File: src/rtl/alu_issue_stage_if.sv
// Valid/ready handshake bundle for the ALU issue stage.
// Holds the upstream operand channel and the downstream result channel.
interface alu_issue_stage_if #(
    parameter int unsigned W = 4
);
    logic         in_valid;
    logic         in_ready;
    logic [W-1:0] in_a;
    logic [W-1:0] in_b;
    logic [2:0]   in_ctrl;

    logic         out_valid;
    logic         out_ready;
    logic [W-1:0] out_result;
    logic         out_zero;
    logic [2:0]   out_ctrl;

    // master is the environment: it issues operations and consumes results
    modport master (
        output in_valid, in_a, in_b, in_ctrl, out_ready,
        input  in_ready, out_valid, out_result, out_zero, out_ctrl
    );

    modport slave (
        input  in_valid, in_a, in_b, in_ctrl, out_ready,
        output in_ready, out_valid, out_result, out_zero, out_ctrl
    );
endinterface

File: src/rtl/alu_issue_stage.sv
// Two-register pipeline wrapper around an external combinational ALU:
// operand register feeds the ALU, result register captures its outputs.
module alu_issue_stage #(
    parameter int unsigned W     = 4,
    parameter int unsigned CNT_W = 8
) (
    input  logic             clk,
    input  logic             reset,
    alu_issue_stage_if.slave io,
    output logic [W-1:0]     alu_a,
    output logic [W-1:0]     alu_b,
    output logic [2:0]       alu_ctrl,
    input  logic [W-1:0]     alu_result,
    input  logic             alu_zero,
    input  logic             clear_stats,
    output logic [CNT_W-1:0] op_count,
    output logic             zero_sticky
);
    logic [W-1:0]     a_q, a_d, b_q, b_d;
    logic [2:0]       c1_q, c1_d;
    logic             s1_v_q, s1_v_d;
    logic [W-1:0]     res_q, res_d;
    logic             zero_q, zero_d;
    logic [2:0]       c2_q, c2_d;
    logic             s2_v_q, s2_v_d;
    logic [CNT_W-1:0] cnt_q, cnt_d;
    logic             sticky_q, sticky_d;

    logic s2_load;
    logic in_rdy;
    logic accept;
    logic out_hs;

    // in_ready looks through to out_ready so a full pipe can accept and drain together
    assign s2_load = s1_v_q && (!s2_v_q || io.out_ready);
    assign in_rdy  = !s1_v_q || s2_load;
    assign accept  = io.in_valid && in_rdy;
    assign out_hs  = s2_v_q && io.out_ready;

    always_comb begin
        a_d      = a_q;
        b_d      = b_q;
        c1_d     = c1_q;
        s1_v_d   = s1_v_q;
        res_d    = res_q;
        zero_d   = zero_q;
        c2_d     = c2_q;
        s2_v_d   = s2_v_q;
        cnt_d    = cnt_q;
        sticky_d = sticky_q;

        if (accept) begin
            a_d    = io.in_a;
            b_d    = io.in_b;
            c1_d   = io.in_ctrl;
            s1_v_d = 1'b1;
        end else if (s2_load) begin
            s1_v_d = 1'b0;
        end

        if (s2_load) begin
            res_d  = alu_result;
            zero_d = alu_zero;
            c2_d   = c1_q;
            s2_v_d = 1'b1;
        end else if (out_hs) begin
            s2_v_d = 1'b0;
        end

        if (clear_stats) begin
            cnt_d    = '0;
            sticky_d = 1'b0;
        end else if (out_hs) begin
            cnt_d    = cnt_q + CNT_W'(1);
            sticky_d = sticky_q | zero_q;
        end
    end

    always_ff @(posedge clk) begin
        if (reset) begin
            a_q      <= '0;
            b_q      <= '0;
            c1_q     <= '0;
            s1_v_q   <= 1'b0;
            res_q    <= '0;
            zero_q   <= 1'b0;
            c2_q     <= '0;
            s2_v_q   <= 1'b0;
            cnt_q    <= '0;
            sticky_q <= 1'b0;
        end else begin
            a_q      <= a_d;
            b_q      <= b_d;
            c1_q     <= c1_d;
            s1_v_q   <= s1_v_d;
            res_q    <= res_d;
            zero_q   <= zero_d;
            c2_q     <= c2_d;
            s2_v_q   <= s2_v_d;
            cnt_q    <= cnt_d;
            sticky_q <= sticky_d;
        end
    end

    assign io.in_ready   = in_rdy;
    assign io.out_valid  = s2_v_q;
    assign io.out_result = res_q;
    assign io.out_zero   = zero_q;
    assign io.out_ctrl   = c2_q;

    assign alu_a       = a_q;
    assign alu_b       = b_q;
    assign alu_ctrl    = c1_q;
    assign op_count    = cnt_q;
    assign zero_sticky = sticky_q;
endmodule

File: src/flat_wrapper.sv
// flat-port wrapper written by rule: the top's interface ports become plain ports
module alu_issue_stage_flat 
#(
    parameter int unsigned W     = 4,
    parameter int unsigned CNT_W = 8
)
  (clk, reset, alu_a, alu_b, alu_ctrl, alu_result, alu_zero, clear_stats, op_count, zero_sticky, io_in_valid, io_in_a, io_in_b, io_in_ctrl, io_out_ready, io_in_ready, io_out_valid, io_out_result, io_out_zero, io_out_ctrl);
  alu_issue_stage_if #(.W(W)) io_i ();
  input  logic clk;
  input  logic reset;
  output logic [W-1:0] alu_a;
  output logic [W-1:0] alu_b;
  output logic [2:0] alu_ctrl;
  input  logic [W-1:0] alu_result;
  input  logic alu_zero;
  input  logic clear_stats;
  output logic [CNT_W-1:0] op_count;
  output logic zero_sticky;
  input wire logic [$bits(io_i.in_valid)-1:0] io_in_valid;
  input wire logic [$bits(io_i.in_a)-1:0] io_in_a;
  input wire logic [$bits(io_i.in_b)-1:0] io_in_b;
  input wire logic [$bits(io_i.in_ctrl)-1:0] io_in_ctrl;
  input wire logic [$bits(io_i.out_ready)-1:0] io_out_ready;
  output wire logic [$bits(io_i.in_ready)-1:0] io_in_ready;
  output wire logic [$bits(io_i.out_valid)-1:0] io_out_valid;
  output wire logic [$bits(io_i.out_result)-1:0] io_out_result;
  output wire logic [$bits(io_i.out_zero)-1:0] io_out_zero;
  output wire logic [$bits(io_i.out_ctrl)-1:0] io_out_ctrl;
  assign io_i.in_valid = io_in_valid;
  assign io_i.in_a = io_in_a;
  assign io_i.in_b = io_in_b;
  assign io_i.in_ctrl = io_in_ctrl;
  assign io_i.out_ready = io_out_ready;
  assign io_in_ready = io_i.in_ready;
  assign io_out_valid = io_i.out_valid;
  assign io_out_result = io_i.out_result;
  assign io_out_zero = io_i.out_zero;
  assign io_out_ctrl = io_i.out_ctrl;
  alu_issue_stage #(.W(W), .CNT_W(CNT_W)) u_core (.clk(clk), .reset(reset), .io(io_i), .alu_a(alu_a), .alu_b(alu_b), .alu_ctrl(alu_ctrl), .alu_result(alu_result), .alu_zero(alu_zero), .clear_stats(clear_stats), .op_count(op_count), .zero_sticky(zero_sticky));
endmodule
File: config.mk
export PLATFORM = asap7
export DESIGN_NAME = alu_issue_stage_flat
export DESIGN_NICKNAME = d
export VERILOG_FILES = /design/src/rtl/alu_issue_stage_if.sv /design/src/rtl/alu_issue_stage.sv /design/src/flat_wrapper.sv
export SDC_FILE = /design/constraint.sdc
export NUM_CORES = 1
export LEC_CHECK = 0
export BUFFER_PORTS_ARGS = -buffer_cell BUFx4_ASAP7_75t_R
export CAP_MARGIN = 20
export CELL_PAD_IN_SITES_DETAIL_PLACEMENT = 1
export CELL_PAD_IN_SITES_GLOBAL_PLACEMENT = 1
export CORE_MARGIN = 1
export CORE_UTILIZATION = 38
export CORNER = TC
export DETAILED_ROUTE_END_ITERATION = 8
export PLACE_DENSITY = 0.9
export SETUP_SLACK_MARGIN = 30.0
export SYNTH_ARGS = -nofsm -noshare
export SYNTH_HDL_FRONTEND = slang
export SYNTH_SLANG_ARGS = --single-unit
File: constraint.sdc
# times in ps, capacitances in fF
create_clock -name clk -period 230 [get_ports clk]
set_input_delay 69 -clock clk [delete_from_list [all_inputs] [get_ports clk]]
set_output_delay 69 -clock clk [all_outputs]
set_load 0.5 [all_outputs]
### Word level (Yosys, flattened, before mapping)

Index checks and enable logic that the tools add are counted.

| storage, ports and cells | value |
|---|---|
| register bits after elaboration | 30 |
| logic and storage cells | 26 |

| operators by class | value |
|---|---|
| $add $sub $neg | 1 |
| mux-type cells | 4 |
| bitwise gates (word level) | 1 |
| reduce and logical (&&, ||, !) cells | 10 |

Operators by type and width:

| operator | number |
|---|---|
| adder 8 x 1 -> 8 bit, second input constant | 1 |
| two-way mux 1 bit | 4 |
| nonzero test 2 bit | 2 |
| logical AND 1 bit | 3 |
| zero test 1 bit | 2 |
| logical OR 1 bit | 2 |
| OR reduction 2 bit | 1 |
| OR 1 bit | 1 |

### Logic depth before layout (Yosys ltp)

| logic depth | value |
|---|---|
| word-level depth | 6 |
| gate-level depth with buffers | 6 |
| depth with buffers taken out | 4 |

### Worst setup path after synthesis

No wires, ideal clock.

| timing | value |
|---|---|
| kind | input-to-reg |
| start | input io_out_ready |
| end | register u_core.c2_q[2], in the netlist u_core.io.out_ctrl[2] |
| setup time | 20.1 ps |
| data arrival time | 192.2 ps |
| data required time | 209.9 ps |
| path slack | 17.7 ps |
| stages | 6 |
| path through | NOR2x1 -> OR2x2 -> BUFx3 -> BUFx3 -> NAND2x1 -> OA211x2 |

| between the ends | value |
|---|---|
| word-level cells in the longest chain between the ends | 2 |

RTL lines:

| element | RTL line | text |
|---|---|---|
| start, declared | flat_wrapper.sv:23 | `input wire logic [$bits(io_i.out_ready)-1:0] io_out_ready;` |
| logical OR 1 bit | alu_issue_stage.sv:35 | `assign s2_load = s1_v_q && (!s2_v_q \|\| io.out_ready);` |
| logical AND 1 bit | alu_issue_stage.sv:35 |  |
| end signal, assigned | alu_issue_stage.sv:87 | `c2_q <= '0;` |
| end signal, assigned | alu_issue_stage.sv:98 | `c2_q <= c2_d;` |
| end, declared | alu_issue_stage.sv:24 | `logic [2:0] c2_q, c2_d;` |

No other way between the ends.
A chain may end at the register's enable or synchronous reset.

### Final worst setup path

| timing | value |
|---|---|
| start | register u_core.s1_v_q |
| end | output io_in_ready |

| between the ends | value |
|---|---|
| word-level cells in the longest chain between the ends | 2 |

RTL lines:

| element | RTL line | text |
|---|---|---|
| start, declared | alu_issue_stage.sv:21 | `logic s1_v_q, s1_v_d;` |
| start signal, assigned | alu_issue_stage.sv:95 | `s1_v_q <= s1_v_d;` |
| zero test 1 bit / logical AND 1 bit (equally long branches) | alu_issue_stage.sv:36, alu_issue_stage.sv:35 |  |
| logical OR 1 bit * | alu_issue_stage.sv:36 | `assign in_rdy = !s1_v_q \|\| s2_load;` |
| end, declared | flat_wrapper.sv:24 | `output wire logic [$bits(io_i.in_ready)-1:0] io_in_ready;` |

Mark *: on every way between the ends. The rest lies on a longest branch, timed or not.

==> impl_metrics.yaml <==
floorplan:
  die_y_um: 8.90
  die-area_sq_um: 79.2
  core_area_sq_um: 46.3
  num_rows: 25
  ios: 51
  fp.dieW_um: 8.90
  initial_core_util: 0.391
clock_tree:
  cts_max_level: 2
  cts_buffer_depth: 2
  tritoncts: "built"
  clk_latency_ps: 51
  cts_num_sinks: 30
  numCtsBuffers: 5
  cts.clk_slew.worst_paths_ps: 30
  holdBufCountCts: 0
  root_buffer: "BUFx2"
setup_path:
  arrival_ps: 172
  r2r_cells: 6
  crit_path_end_kind: "output port"
  crit_required_ps: 161
  startpoint_type: "flip-flop"
  worstSetupPathType: "flip-flop to output port"
  worstPathMaxFanout: 2
synthesis:
  syn_inst: 142
  synth.net_count: 163
  post_synth_num_cell_types: 21
  syn_area_sq_um: 18.1
  seq_area_frac_synth: 0.484
  synth-warning-count: 1
  ys_ff_latch: 30
  synth_area_per_cell_sq_um: 0.127
cells_and_area:
  finalNetCount: 257
  drive_gt1_frac: 0.637
  synthToLayoutAreaGrowth_pct: 69.7
  diodes: 0
power_and_ir_drop:
  max-vdd-ir-drop_v: 0.00366
  power_density_nw_per_um2: 11500
  power.total_mw: 0.354
  p_int_mw: 0.267
  p_leak_nw: 35.9
  clock_power_share: 0.329
  comb_power_share: 0.202
  sw_frac_of_total: 0.244
  p_switching_mw: 0.0864
  seqPwrFrac: 0.469
route:
  m3WireLength_um: 267
  m4_length_um: 49
  drt-total-wl_um: 512
  num_vias: 1594
  routedWlPerCell_um: 1.78
  m2_length_um: 175
  antenna_left: 0
  dr.pass1.iters: 3
  route.detailed.drc: 0
  drt-vias-per-instance: 5.55
  drt_iter0_markers: 29
placed_design:
  dp_worst_setup_slack_ps: -29.1
  port_buffers: 50
  routabilityCongestion: 0.527
  hpwlAfterDp_um: 318
timing:
  rsz0062_at_grt: "true"
  timing.fmax_mhz: 4160
  min_period_ps: 241
  worst_pin_slew_ps: 111
  drv_slew: 0
  hold_viol_final: 0
  min_period_over_period: 1.05
  finalSetupViolCount: 5
  finalClockSkew_ps: 3.62
  worst_slack_ps: -10.6
  slew_headroom: 0.652
job:
  maxCapViolations: 0
hold_path:
  hold_class: "input port to flip-flop"
  hold_depth: 2
global_routing:
  grt_overflow: 0
  grt_pass1_wl_um: 772
  grt_max_degree: 21
  track_usage: 0.0793
  grt_pass1_vias: 1634
status:
  violations: "setup timing"
  status: "complete, but fails checks"
[power groups by stage]
| stage | Clock (mW) | Combinational [mW] | Sequential (mW) |
|---|---|---|---|
| 4_1_cts | 0.117 | 0.0651 | 0.166 |
| 3_3_place_gp | 0 | 0.0504 | 0.172 |
| 5_1_grt | 0.123 | 0.0745 | 0.166 |
| 6_report | 0.116 | 0.0716 | 0.166 |
| 2_1_floorplan | 0 | 0.0282 | 0.172 |
| 3_5_place_dp | 0 | 0.0515 | 0.172 |
[cell families (layout without fill, tap and decap cells)]
logic type	Yosys count	after routing	synth area share
buffers and inverters	40	133	0.114
AOI/OAI and AO/OA	37	37	0.216
and+or+nand+nor	33	35	0.168
DFF	30	30	0.484
xor gates and xnor gates	2	2	0.0185
[routing by layer]
| layer | up-vias | share of wire | global-route usage |
|---|---|---|---|
| M1 | 648 | - | - |
| M2 | 847 | 0.34 | 0.143 |
| M3 | 75 | 0.52 | 0.169 |
| M4 | 24 | 0.096 | 0.0492 |
| M5 | 0 | 0.039 | 0.0244 |
| M6 | 0 | 0 | 0 |
| M7 | - | 0 | 0 |
[worst max-delay path: stages, from the launching register on]
cell      delay [ps]
DFFHQNx1          58
OR3x2             42
BUFx6f            19
[path summary, 6_finish.rpt]
check                 startpoint                 end  slack (ps)
min reg2reg   u_core.zero_sticky  u_core.zero_sticky          73
min                        reset       u_core.s1_v_q          29
max                u_core.s1_v_q         io_in_ready         -11
max reg2reg  u_core.io.out_valid  u_core.op_count[7]          -4
[placed cells by master (no fill, tap or decap), types with 2 or more instances in the layout]
cell       n
AND2x2     2
AND3x1     6
AO21x1    12
BUFx10     2
BUFx2      5
BUFx3     36
BUFx4     20
BUFx4f    17
BUFx6f    19
DFFHQNx1  30
INVx1     21
INVx2     11
INVx3      2
NAND2x1    7
NAND2x2    6
OA211x2   19
OA21x2     4
OR2x2      3
OR2x6      2
OR3x1      2
OR5x1      2
[Yosys cell counts (all sizes together)]
cell type  instances  area share
AND2               2      0.0097
AND3               6       0.029
AO21              12       0.058
AOI21              1      0.0065
BUF                7       0.034
DFFHQN            30        0.48
INV               33       0.080
NAND2             12       0.058
NOR2               2      0.0097
NOR3               1      0.0089
OA21               4       0.023
OA211             19        0.12
OAI21              1      0.0065
OR2                4       0.019
OR3                3       0.015
OR4                1      0.0056
OR5                2       0.013
XNOR2              2       0.019
[state kept, by name, indices dropped and copies added (netlist names)]
name / count
u_core.op_count: 8
u_core.alu_a: 4
u_core.alu_b: 4
u_core.io.out_result: 4
u_core.alu_ctrl: 3
u_core.io.out_ctrl: 3
u_core.io.out_valid: 1
u_core.io.out_zero: 1
u_core.s1_v_q: 1
u_core.zero_sticky: 1
[stage by stage]
step                      area [sq um]  utilization  hold slack [ps]  std cells  TNS, ps
after detailed placement          24.5        0.529             67.9        240     -458
final                             30.7        0.663             29.3        287    -19.2
after floorplan                   18.3            -             63.7        142        0
after CTS                         28.8        0.622             29.2        273    -15.4
after global routing              30.7        0.663             25.7        287    -65.0
after global placement            24.5        0.529             67.9        240     -385
[repair_timing]
item,in CTS,in global routing
endpoints found under the setup margin,55,51
resized for setup,57,19
pin swaps,10,10
setup buffers,23,14
cloned,2,0
[area by class of cell]
class	count	area, sq um
inverters	33	1.63
multi-input cells	74	8.05
repair buffers	92	9.94
clock inverters	1	0.0729
well taps	50	1.46
flip-flops and latches	30	8.75
fillers	364	15.6
clock buffers	7	0.773
Power figures use the tool's default switching activity.
